===== src/rtl/signed_seq_mult_pkg.sv =====
// Shared constants and state encoding for the sequential shift-add multiplier.
package signed_seq_mult_pkg;

  localparam int ZERO = 0;
  localparam int ONE  = 1;
  localparam int TWO  = 2;

  localparam int DW_DEFAULT = 16;

  typedef enum logic [2:0] {
    IDLE,
    LOAD,
    CALC,
    FIX,
    DONE
  } mult_state_e;

endpackage


===== src/rtl/signed_seq_mult_twos_neg.sv =====
// Conditional two's-complement negation: y = en ? -x : x, at width W.
module twos_neg #(
  parameter int W = 16
) (
  input  logic         en,
  input  logic [W-1:0] x,
  output logic [W-1:0] y
);

  assign y = en ? (~x + W'(1)) : x;

endmodule


===== src/rtl/signed_seq_mult.sv =====
// Sequential signed/unsigned shift-add multiplier with start/done handshake.
// Optional early exit on an exhausted multiplier is enabled by MULT_EARLY_EXIT_EN.
module signed_seq_mult
  import signed_seq_mult_pkg::*;
#(
  parameter int DW = DW_DEFAULT
) (
  input  logic            clk,
  input  logic            rst,
  input  logic            start,
  input  logic            signed_mode,
  input  logic [DW-1:0]   multiplicand,
  input  logic [DW-1:0]   multiplier,
  output logic            busy,
  output logic            done,
  output logic            sign,
  output logic [2*DW-1:0] result
);

  localparam int PW = TWO * DW;
  localparam int CW = $clog2(DW) + ONE;

  mult_state_e state, state_next;

  logic [DW-1:0] a_reg, b_reg;
  logic          mode_reg;
  logic [DW-1:0] mcand_mag, mplier;
  logic [PW-1:0] acc;
  logic [CW-1:0] cnt;
  logic          neg_flag;

  logic [DW-1:0] mag_a, mag_b;
  logic [DW:0]   sum;
  logic [PW-1:0] acc_step;
  logic [DW-1:0] mplier_step;
  logic [CW-1:0] cnt_step;
  logic          calc_last;
  logic [PW-1:0] product, product_fixed;
  logic          fix_neg;

  twos_neg #(.W(DW)) u_neg_a (.en(mode_reg & a_reg[DW-1]), .x(a_reg), .y(mag_a));
  twos_neg #(.W(DW)) u_neg_b (.en(mode_reg & b_reg[DW-1]), .x(b_reg), .y(mag_b));
  twos_neg #(.W(PW)) u_neg_p (.en(fix_neg), .x(product), .y(product_fixed));

  // The carry out of the upper-half add becomes the new MSB after the shift.
  assign sum         = {1'b0, acc[PW-1:DW]} + (mplier[0] ? {1'b0, mcand_mag} : '0);
  assign acc_step    = {sum, acc[DW-1:1]};
  assign mplier_step = mplier >> 1;
  assign cnt_step    = cnt + CW'(ONE);

`ifdef MULT_EARLY_EXIT_EN
  // After cnt iterations the product sits DW-cnt bits too high; realign it.
  assign calc_last = (cnt_step == CW'(DW)) || (mplier_step == '0);
  assign product   = acc >> (CW'(DW) - cnt);
`else
  assign calc_last = (cnt_step == CW'(DW));
  assign product   = acc;
`endif

  assign fix_neg = neg_flag && (product != '0);

  always_ff @(posedge clk or posedge rst) begin
    if (rst) state <= IDLE;
    else     state <= state_next;
  end

  always_comb begin
    state_next = state;
    busy       = 1'b1;
    done       = 1'b0;
    case (state)
      IDLE: begin
        busy = 1'b0;
        if (start) state_next = LOAD;
      end
      LOAD:    state_next = CALC;
      CALC:    if (calc_last) state_next = FIX;
      FIX:     state_next = DONE;
      DONE: begin
        done       = 1'b1;
        state_next = IDLE;
      end
      default: state_next = IDLE;
    endcase
  end

  always_ff @(posedge clk or posedge rst) begin
    if (rst) begin
      a_reg     <= '0;
      b_reg     <= '0;
      mode_reg  <= 1'b0;
      mcand_mag <= '0;
      mplier    <= '0;
      acc       <= '0;
      cnt       <= '0;
      neg_flag  <= 1'b0;
      sign      <= 1'b0;
      result    <= '0;
    end else begin
      case (state)
        IDLE: begin
          if (start) begin
            a_reg    <= multiplicand;
            b_reg    <= multiplier;
            mode_reg <= signed_mode;
          end
        end
        LOAD: begin
          mcand_mag <= mag_a;
          mplier    <= mag_b;
          neg_flag  <= mode_reg & (a_reg[DW-1] ^ b_reg[DW-1]);
          acc       <= '0;
          cnt       <= '0;
        end
        CALC: begin
          acc    <= acc_step;
          mplier <= mplier_step;
          cnt    <= cnt_step;
        end
        FIX: begin
          result <= product_fixed;
          sign   <= fix_neg;
        end
        default: ;
      endcase
    end
  end

endmodule


===== config.mk =====
export PLATFORM = asap7
export DESIGN_NAME = signed_seq_mult
export DESIGN_NICKNAME = d
export VERILOG_FILES = /design/src/rtl/signed_seq_mult_pkg.sv /design/src/rtl/signed_seq_mult_twos_neg.sv /design/src/rtl/signed_seq_mult.sv
export SDC_FILE = /design/constraint.sdc
export NUM_CORES = 1
export LEC_CHECK = 0
export BUFFER_PORTS_ARGS = -buffer_cell BUFx2_ASAP7_75t_R
export CORE_MARGIN = 2
export CORE_UTILIZATION = 50
export CORNER = BC
export CTS_BUF_LIST = BUFx16f_ASAP7_75t_R
export DETAILED_ROUTE_END_ITERATION = 10
export PLACE_DENSITY = 0.74
export SLEW_MARGIN = 20
export SYNTH_ARGS = -nofsm -noshare
export SYNTH_HDL_FRONTEND = slang
export SYNTH_SLANG_ARGS = --single-unit

===== constraint.sdc =====
# times in ps, capacitances in fF
create_clock -name clk -period 410 [get_ports clk]
set_clock_uncertainty 15 [all_clocks]
set_input_delay 82 -clock clk [delete_from_list [all_inputs] [get_ports clk]]
set_output_delay 82 -clock clk [all_outputs]
set_load 2 [all_outputs]

# Word level (Yosys, flattened, before mapping)

Cells that the tools add are included.

Output and inout port bits: 35
Bits of input ports: 36
Word-level logic and storage cells: 48
Register bits: 139

Reductions and logical operators: 6
Bitwise gates (word level): 7
Equal/unequal tests: 7
Muxes and demuxes: 12
Add/subtract/negate cells: 5

Operators by type and width:

| operator              | count |
|---|---|
| $pmux 32 s2           | 1 |
| $mux 16               | 3 |
| $add 16x1->16 const B | 2 |
| $add 32x1->32 const B | 1 |
| $mux 32               | 1 |
| $not 16->16           | 2 |
| $not 32->32           | 1 |
| $pmux 16 s2           | 1 |
| $reduce_bool 32->1    | 1 |
| $add 16x16->17        | 1 |
| $pmux 3 s4            | 1 |
| $pmux 5 s2            | 1 |
| $eq 3x2->1 const B    | 2 |
| $mux 3                | 2 |
| $add 5x1->5 const B   | 1 |
| $eq 5x5->1 const B    | 1 |
| $ne 2x2->1 const B    | 2 |
| $reduce_and 2->1      | 2 |
| $and 1x1->1           | 3 |
| $eq 3x1->1 const B    | 1 |
| $eq 3x3->1 const B    | 1 |
| $logic_not 3->1       | 1 |
| $mux 1                | 2 |
| $reduce_bool 2->1     | 1 |
| other kinds (2)       | 2 |

# Depth between registers and ports, before layout

Gate-level depths: netlist of run 1.

Depth after elaboration: 4
Mapped depth: 10
Depth with buffers taken out: 7

# Hierarchy

From an unflattened synthesis of run 1, not the netlist that was laid out.

Cell total of the unflattened synthesis: 969
Area, all modules: 135.361 um^2

By module, submodules not included:

| module                  | seq. area each (um^2) | cells each | area an instance (um^2) | times used |
|---|---|---|---|---|
| signed_seq_mult         | 52.692                | 773        | 111.377                 | 1 |
| twos_neg at u_neg_p     | 0.000                 | 108        | 13.312                  | 1 |
| twos_neg at u_neg_a ... | 0.000                 | 44         | 5.336                   | 2 |

# Least setup slack after synthesis of run 1

No wires, ideal clock.

Kind: flip-flop to flip-flop
From: reg acc[2]
To: reg result[10]
Arrival time: 216.5 ps
Buffers on the path: 1
Period minus slack after synthesis: 246.1 ps
Library setup time: 14.6 ps
Data required time: 380.4 ps
Path slack: 163.9 ps
Stages on the path, launching flop included: 8
Cells stage by stage: DFFASRHQNx1 AND5x2 AND4x2 AO31x2 BUFx12f AO21x2 XOR2x1 AO21x2

Word-level cells in the longest chain between the ends: 3
Elaborated cells on any way between the ends: 5
Those cells by class: 1 x add/sub; 1 x mux; 1 x bitwise; 2 x reduce/logical

RTL lines:

| what                                                      | RTL line                                              | text |
|---|---|---|
| start: declaration                                        | signed_seq_mult.sv:28                                 | `logic [PW-1:0] acc;` |
| start signal: assignment                                  | signed_seq_mult.sv:116                                | `acc <= acc_step;` |
| $not 32->32 / $reduce_bool 32->1 (equally long branches)  | signed_seq_mult_twos_neg.sv:10, signed_seq_mult.sv:60 |  |
| $add 32x1->32 / $logic_and 1x1->1 (equally long branches) | signed_seq_mult_twos_neg.sv:10, signed_seq_mult.sv:60 |  |
| $mux 32 (*)                                               | signed_seq_mult_twos_neg.sv:10                        | `assign y = en ? (~x + W'(1)) : x;` |
| end signal: assignment                                    | signed_seq_mult.sv:121                                | `result <= product_fixed;` |
| end: declaration                                          | signed_seq_mult.sv:17                                 | `output logic [2*DW-1:0] result` |

Every way passes the cells marked *; elsewhere a longest branch is shown, timed or not.
A chain may end at the register's enable or synchronous reset.

# Final worst setup path of run 1

From: reg state[1]
To: reg acc[19]

Word-level cells in the longest chain between the ends: 2
Elaborated cells on any way between the ends: 4
Those cells by class: 2 x eq/ne; 1 x mux; 1 x reduce/logical

RTL lines:

| what                                                    | RTL line               | text |
|---|---|---|
| start: declaration                                      | signed_seq_mult.sv:23  | `mult_state_e state, state_next;` |
| start signal: assignment                                | signed_seq_mult.sv:64  | `else state <= state_next;` |
| $eq 3x2->1 / $eq 3x1->1 (equally long branches)         | signed_seq_mult.sv:100 | `case (state)` |
| $pmux 32 s2 / $reduce_bool 2->1 (equally long branches) | --                     |  |

Several ways; a longest one is shown, not always the timed one.

==> qor.csv, run 1 <==
metric;value;unit
die_width;20.5;µm
numPortBuffers;70;
rows;60;
crit_type;reg -> reg;
fillCellCount;1305;
final_nets;1140;
worst_slew_pin_slew;204;ps
drt_first_pass_iters;4;
die_h;20.5;µm
fin_crit;315;ps
wl_m2;1060;µm
via_count;9152;
r2r_slack;95;ps
clk_path_buf_depth;2;
fmax;3180;MHz
grt_max_degree;65;
syn_area;137;µm²
r2r_end;acc[19];
wl_m3;1180;µm
dieArea;422;µm²
multi_input_area;73.8;µm²
cts_resized;0;
start_kind;flip-flop;
synth_cell_type_count;47;
cap_violations;0;
max_slew_margin;0.361;
antennaDiodeCount;0;
r2r_cells;6;
crit_fanout;20;
outcome;complete, no violations;
cts_num_sinks;139;
rr_startpoint;state[1];
gp_congestion;0.552;
reg_top3;acc x32, result x32;
setup_viol;0;
required;431;ps
ys_async_sr_fraction;1.00;
synth_area_leader_cell;DFFASRHQNx1;
cts_tree;done;
synth_top_area_frac;0.385;
htreeDepth;4;
grt_first_pass_wirelength;4060;µm
fp.coreArea;267;µm²
fin_cells;1237;
wl_per_cell;2.03;µm
synth.yosys.seq_area_share;0.385;
yosys_warnings;1;
rsz0062_at_grt;no;
holdBufCountCts;0;
worstSkewPairLatency;49;ps
finalSetupTns;0;ps
synth_top_flop_cell;DFFASRHQNx1;
ys_top_cells_by_area;DFFASRHQNx1, AO21x1, XNOR2x2;
root_buffer;BUFx16f;
wl_m4;247;µm
drive_above_1_share;0.303;
period_share;0.768;
grt_overflow;0;
area_growth;11.4;%
hold_path_class;reg -> reg;
ios;71;
cp-end-kind;flip-flop;
layout_common_cells;DFFASRHQNx1, TIEHIx1, AO21x1;
timing_hold_violations_final;0;
start_util;0.513;
drt_iter0_markers;222;
critPathCapture;acc[19];
clkTransAtPathRegs;10;ps
ant_nets;0;
placed_cells;1205;
slew_viol_final;0;
register_area;52.7;µm²
powerDensity;24500;nW/µm²
grt_pass1_vias;8138;
synth.ff_latch_count;139;
leakage;79.8;nW
startpoint;state[1];
drt_wl_total;2520;µm
cts_buffers;17;
place_hpwl;1850;µm
syn-instance-count;952;
cts_setup_buffers;0;
peakVddDrop;0.0127;V
grt.total_usage;0.0708;
vias_per_cell;7.40;
arrival;336;ps
drc;0;
synth_area_per_cell;0.144;µm²
==> Yosys cell counts, drive strengths merged (4+ instances only) <==
cell type	instances
AND4	21
AO211	6
AND3	48
OR3	35
NAND2	46
OR4	7
OAI22	37
AND5	21
AND2	47
INV	80
OA211	4
XOR2	32
BUF	83
OA21	45
AO22	4
NOR3	5
AO32	15
XNOR2	47
NOR2	36
OR2	12
AO31	10
OA33	4
AOI211	9
AOI21	9
DFFASRHQN	139
AO21	107
OAI21	25
==> stage by stage <==
step / total power, mW / setup WS [ps] / utilization / hold slack (ps) / area, µm²
2_1_floorplan: 2.96 / 53.5 / - / 29.4 / 143
3_3_place_gp: 3.06 / 109 / 0.545 / 31.6 / 145
3_5_place_dp: 3.08 / 102 / 0.545 / 32.6 / 145
4_1_cts: 3.75 / 93.6 / 0.572 / 25.4 / 153
5_1_grt: 3.87 / 84.7 / 0.572 / 29.4 / 153
6_report: 3.74 / 95.1 / 0.572 / 26.7 / 153
==> routing by layer <==
metal	GRT usage	vias to the layer above	part of all wire
M1	-	3499	-
M6	0	0	0
M4	0.0225	37	0.098
M2	0.179	5077	0.42
M3	0.133	539	0.47
M5	0.0137	0	0.012
M7	0	-	0
==> power breakdown <==
part           internal [mW]  switching, mW  leakage, nW
Combinational           1.04          0.909         57.6
Clock                  0.403          0.262         6.61
Sequential             0.774          0.351         15.5
Total                   2.22           1.52         79.8
==> how the worst min path moves through the flow <==
stage	startpoint	endpoint	slack [ps]	depth (start not counted)
2_1_floorplan	acc[15]	acc[14]	29	1
3_3_place_gp	acc[15]	acc[14]	32	1
3_5_place_dp	acc[15]	acc[14]	33	1
4_1_cts	multiplicand[11]	a_reg[11]	25	2
5_1_grt	multiplier[0]	b_reg[0]	29	2
6_report	acc[15]	acc[14]	27	1
==> critical path: stages (launching register included) <==
cell and delay (ps):
DFFASRHQNx1 58, INVx1 13, OR3x1 57, AND2x2 48
INVx2 46, BUFx3 44, OAI22x1 15
==> logic make-up after synthesis <==
logic type | synth area share
AO/OA/AOI/OAI | 0.249
AND/OR/NAND/NOR | 0.194
buffers and inverters | 0.0760
flip-flops | 0.385
XOR/XNOR | 0.0933
adder cells (fa/ha/maj) | 0.00192
other | 0.000319
==> cell type report <==
class                           count  area share
Tap cell                          120      0.0229
Timing Repair Buffer               78      0.0380
Sequential cell                   139       0.346
Tie cell                          139      0.0399
Clock buffer                       17      0.0358
Inverter                           80      0.0233
Clock inverter                     15      0.0105
Multi-Input combinational cell    649       0.484
(Power assumes the default switching activity.)
==> inputs of run 2 (changes only) <==
--- a/config.mk
+++ b/config.mk
@@ -5,6 +5,7 @@
 export SDC_FILE = /design/constraint.sdc
 export NUM_CORES = 1
 export LEC_CHECK = 0
+export ABC_AREA = 1
 export BUFFER_PORTS_ARGS = -buffer_cell BUFx2_ASAP7_75t_R
 export CORE_MARGIN = 2
 export CORE_UTILIZATION = 50
==> constraint.sdc (replaced) <==
# times in ps, capacitances in fF
create_clock -name clk -period 330 [get_ports clk]
set_clock_uncertainty 15 [all_clocks]
set_input_delay 66 -clock clk [delete_from_list [all_inputs] [get_ports clk]]
set_output_delay 66 -clock clk [all_outputs]
set_load 2 [all_outputs]
==> run 2 against run 1 <==
Compared with the run above: synthesized cell count grew 3.5%; final cell count up 6.5%; sequential share of layout area decreased by 0.056 points; critical path depth rose by 4; core utilization up 1.8 points; global-route usage is 0.31 points lower; flip-flop and latch count did not move; clock power rose by 22%; register-to-register slack got worse by 50 ps.
==> qor.csv, run 2 <==
metric;value;unit;change
ys_async_sr_fraction;1.00;;unchanged
critical_path.max_stage_delay;56;ps;was 58 ps
area_growth;14.4;%;was 11.4%
fin_cells;1318;;was 1237
rows;59;;was 60
ys_top_cells_by_area;DFFASRHQNx1, XOR2x2, NAND2x1;;was DFFASRHQNx1, AO21x1, XNOR2x2
mostFrequentLayoutCell;INVx1;;
layout_common_cells;INVx1, DFFASRHQNx1, TIEHIx1;;was DFFASRHQNx1, TIEHIx1, AO21x1
combPwrFrac;0.552;;was 0.522
final_nets;1223;;was 1140
switching_share;0.425;;was 0.407
start_kind;flip-flop;;unchanged
cts_setup_buffers;0;;unchanged
synth_comb_area_leader;simple AND/OR/NAND/NOR gates;;was compound AO/OA/AOI/OAI gates
fmax;3510;MHz;was 3180 MHz
crit_type;reg -> reg;;unchanged
synthAdderAreaFrac;0;;was 0.00192
power_frac_clock;0.185;;was 0.177
timing_hold_violations_final;0;;unchanged
cap_violations;0;;unchanged
yosys.area_share.simple;0.239;;was 0.194
outcome;complete, no violations;;unchanged
numPortBuffers;70;;unchanged
fin_crit;285;ps;was 315 ps
holdBufCountCts;0;;unchanged
total_power;4.36;mW;was 3.74 mW
dieArea;414;µm²;was 422 µm²
cts_buffers;17;;unchanged
peakVddDrop;0.0130;V;was 0.0127 V
rr_startpoint;acc[1];;was state[1]
synth_compound_area_frac;0.203;;was 0.249
drt_iter0_markers;209;;was 222
hold_path_depth;2;;was 1
die_h;20.3;µm;was 20.5 µm
powerDensity;28500;nW/µm²;was 24500 nW/µm²
htreeDepth;4;;unchanged
place_area;146;µm²;was 145 µm²
ant_nets;0;;unchanged
max_slew_margin;0.623;;was 0.361
synth.ff_latch_count;139;;unchanged
critPathSlowestCell;DFFASRHQNx1;;unchanged
syn_area;134;µm²;was 137 µm²
synth_top_flop_cell;DFFASRHQNx1;;unchanged
vias_per_cell;6.41;;was 7.40
die_width;20.3;µm;was 20.5 µm
wl_per_cell;1.71;µm;was 2.03 µm
synth_area_per_cell;0.136;µm²;was 0.144 µm²
fin_area;153;µm²;about the same
drive_above_1_share;0.238;;was 0.303
gp_congestion;0.549;;was 0.552
r2r_slack;45;ps;was 95 ps
via_count;8442;;was 9152
cpMostUsedCell;NAND2x2;;
p_seq_frac;0.263;;was 0.301
leakage;80.5;nW;was 79.8 nW
p_int;2.50;mW;was 2.22 mW
antennaDiodeCount;0;;unchanged
root_buffer;BUFx16f;;unchanged
yosys.area_share.xor_xnor;0.0841;;was 0.0933
hold_path_class;in -> reg;;was reg -> reg
worst_slew_pin_slew;121;ps;was 204 ps
cts_resized;0;;unchanged
yosys_warnings;1;;unchanged
crit_family;simple AND/OR/NAND/NOR gates;;unchanged
synth.yosys.seq_area_share;0.395;;was 0.385
arrival;309;ps;was 336 ps
synth_top_area_frac;0.395;;was 0.385
placed_cells;1286;;was 1205
required;354;ps;was 431 ps
clk_path_buf_depth;2;;unchanged
grt_first_pass_wirelength;3750;µm;was 4060 µm
reg_top3;acc x32, result x32;;unchanged
cp_num_buf_inv;1;;was 3
grt.total_usage;0.0677;;was 0.0708
drt_wl_total;2260;µm;was 2520 µm
drt_first_pass_iters;3;;was 4
synth_cell_type_count;39;;was 47
syn-instance-count;985;;was 952
period_share;0.864;;was 0.768
finalSetupTns;0;ps;unchanged
p_sw;1.85;mW;was 1.52 mW
worstHoldStart;multiplicand[14];;was acc[15]
ys_top_cells_by_count;INVx1, DFFASRHQNx1, NAND2x1, NOR2x1, OAI21x1;;was DFFASRHQNx1, AO21x1, INVx1, BUFx2
fp.coreArea;259;µm²;was 267 µm²
grt_overflow;0;;unchanged
slew_viol_final;0;;unchanged
r2r_end;result[7];;was acc[19]
grt_max_degree;57;;was 65
r2r_cells;10;;was 6
ios;71;;unchanged
grt_pass1_vias;7686;;was 8138
synth_most_common_cell;INVx1;;was DFFASRHQNx1
cts_num_sinks;139;;unchanged
fin_util;0.590;;was 0.572
clkTransAtPathRegs;11;ps;was 10 ps
crit_fanout;10;;was 20
hold_end;a_reg[14];;was acc[14]
synth_area_leader_cell;DFFASRHQNx1;;unchanged
setup_viol;0;;unchanged
cp-end-kind;flip-flop;;unchanged
drc;0;;unchanged
cts_tree;done;;unchanged
start_util;0.516;;was 0.513
worstSkewPairLatency;49;ps;about the same
worstPathCellList;NAND2x2 > NOR2x2 > NAND2x2 > NOR3x2 > NAND3x2 > AOI21x1 > BUFx3 > NAND2x1 > OAI21x1 > AO21x2;;was INVx1 > OR3x1 > AND2x2 > INVx2 > BUFx3 > OAI22x1
place_hpwl;1790;µm;was 1850 µm
rsz0062_at_grt;no;;unchanged
==> run 2: cell types whose count changed after synthesis, moves of 27 or more <==
cell | before | now
NAND2x1 | 46 | 107
BUFx2 | 62 | 31
NOR2x1 | 36 | 107
AO21x1 | 93 | 58
OAI21x1 | 25 | 72
OR3x1 | 35 | 5
AOI21x1 | 9 | 36
INVx1 | 78 | 150
XOR2x2 | 26 | 60
OAI22x1 | 37 | 4
XNOR2x2 | 46 | 10
==> run 2: metrics by stage <==
stage          worst slack [ps]  hold WS, ps
2_1_floorplan              72.0         21.8
3_3_place_gp               53.2         23.2
3_5_place_dp               49.1         23.4
4_1_cts                    46.1         11.5
5_1_grt                    34.2         13.1
6_report                   44.8         15.3
==> run 2: worst max-delay path by stage <==
stage / startpoint / to / slack [ps] / cells after the start
floorplan: acc[1] / result[18] / 72 / 10
global placement: acc[1] / result[3] / 53 / 10
detailed placement: acc[1] / result[2] / 49 / 10
CTS: acc[1] / result[7] / 46 / 10
global route: acc[1] / result[7] / 34 / 10
finish: acc[1] / result[7] / 45 / 10
==> run 2: cells by family after synthesis <==
family / count (synthesis)
compound gates: 244
xor+xnor: 70
buf+inv: 196
flops: 139
other cells: 1
simple gates: 335
==> run 2: area by class of cell <==
type | instances | area [µm²]
Tap cell | 118 | 3.44
Multi-Input combinational cell | 649 | 70.3
Fill cell | 1450 | 106
Clock inverter | 15 | 1.21
Timing Repair Buffer | 88 | 6.79
Clock buffer | 17 | 5.45
Sequential cell | 139 | 52.7
Tie cell | 139 | 6.08
Inverter | 153 | 6.81
==> run 2: routing by layer <==
layer	wire, µm	share of wire	vias to the layer above	global-route usage
M1	-	-	3409	-
M3	1060	0.47	324	0.130
M7	0	0	-	0
M5	32	0.014	0	0.0136
M2	984	0.44	4673	0.167
M6	0	0	0	0
M4	180	0.080	36	0.0211
==> run 2: power by group through the flow <==
stage | registers [mW] | clock network [mW] | logic (mW)
6_report | 1.14 | 0.807 | 2.40
2_1_floorplan | 1.11 | 0 | 2.25
3_5_place_dp | 1.15 | 0 | 2.41
3_3_place_gp | 1.15 | 0 | 2.39
5_1_grt | 1.16 | 0.835 | 2.52
4_1_cts | 1.15 | 0.814 | 2.42
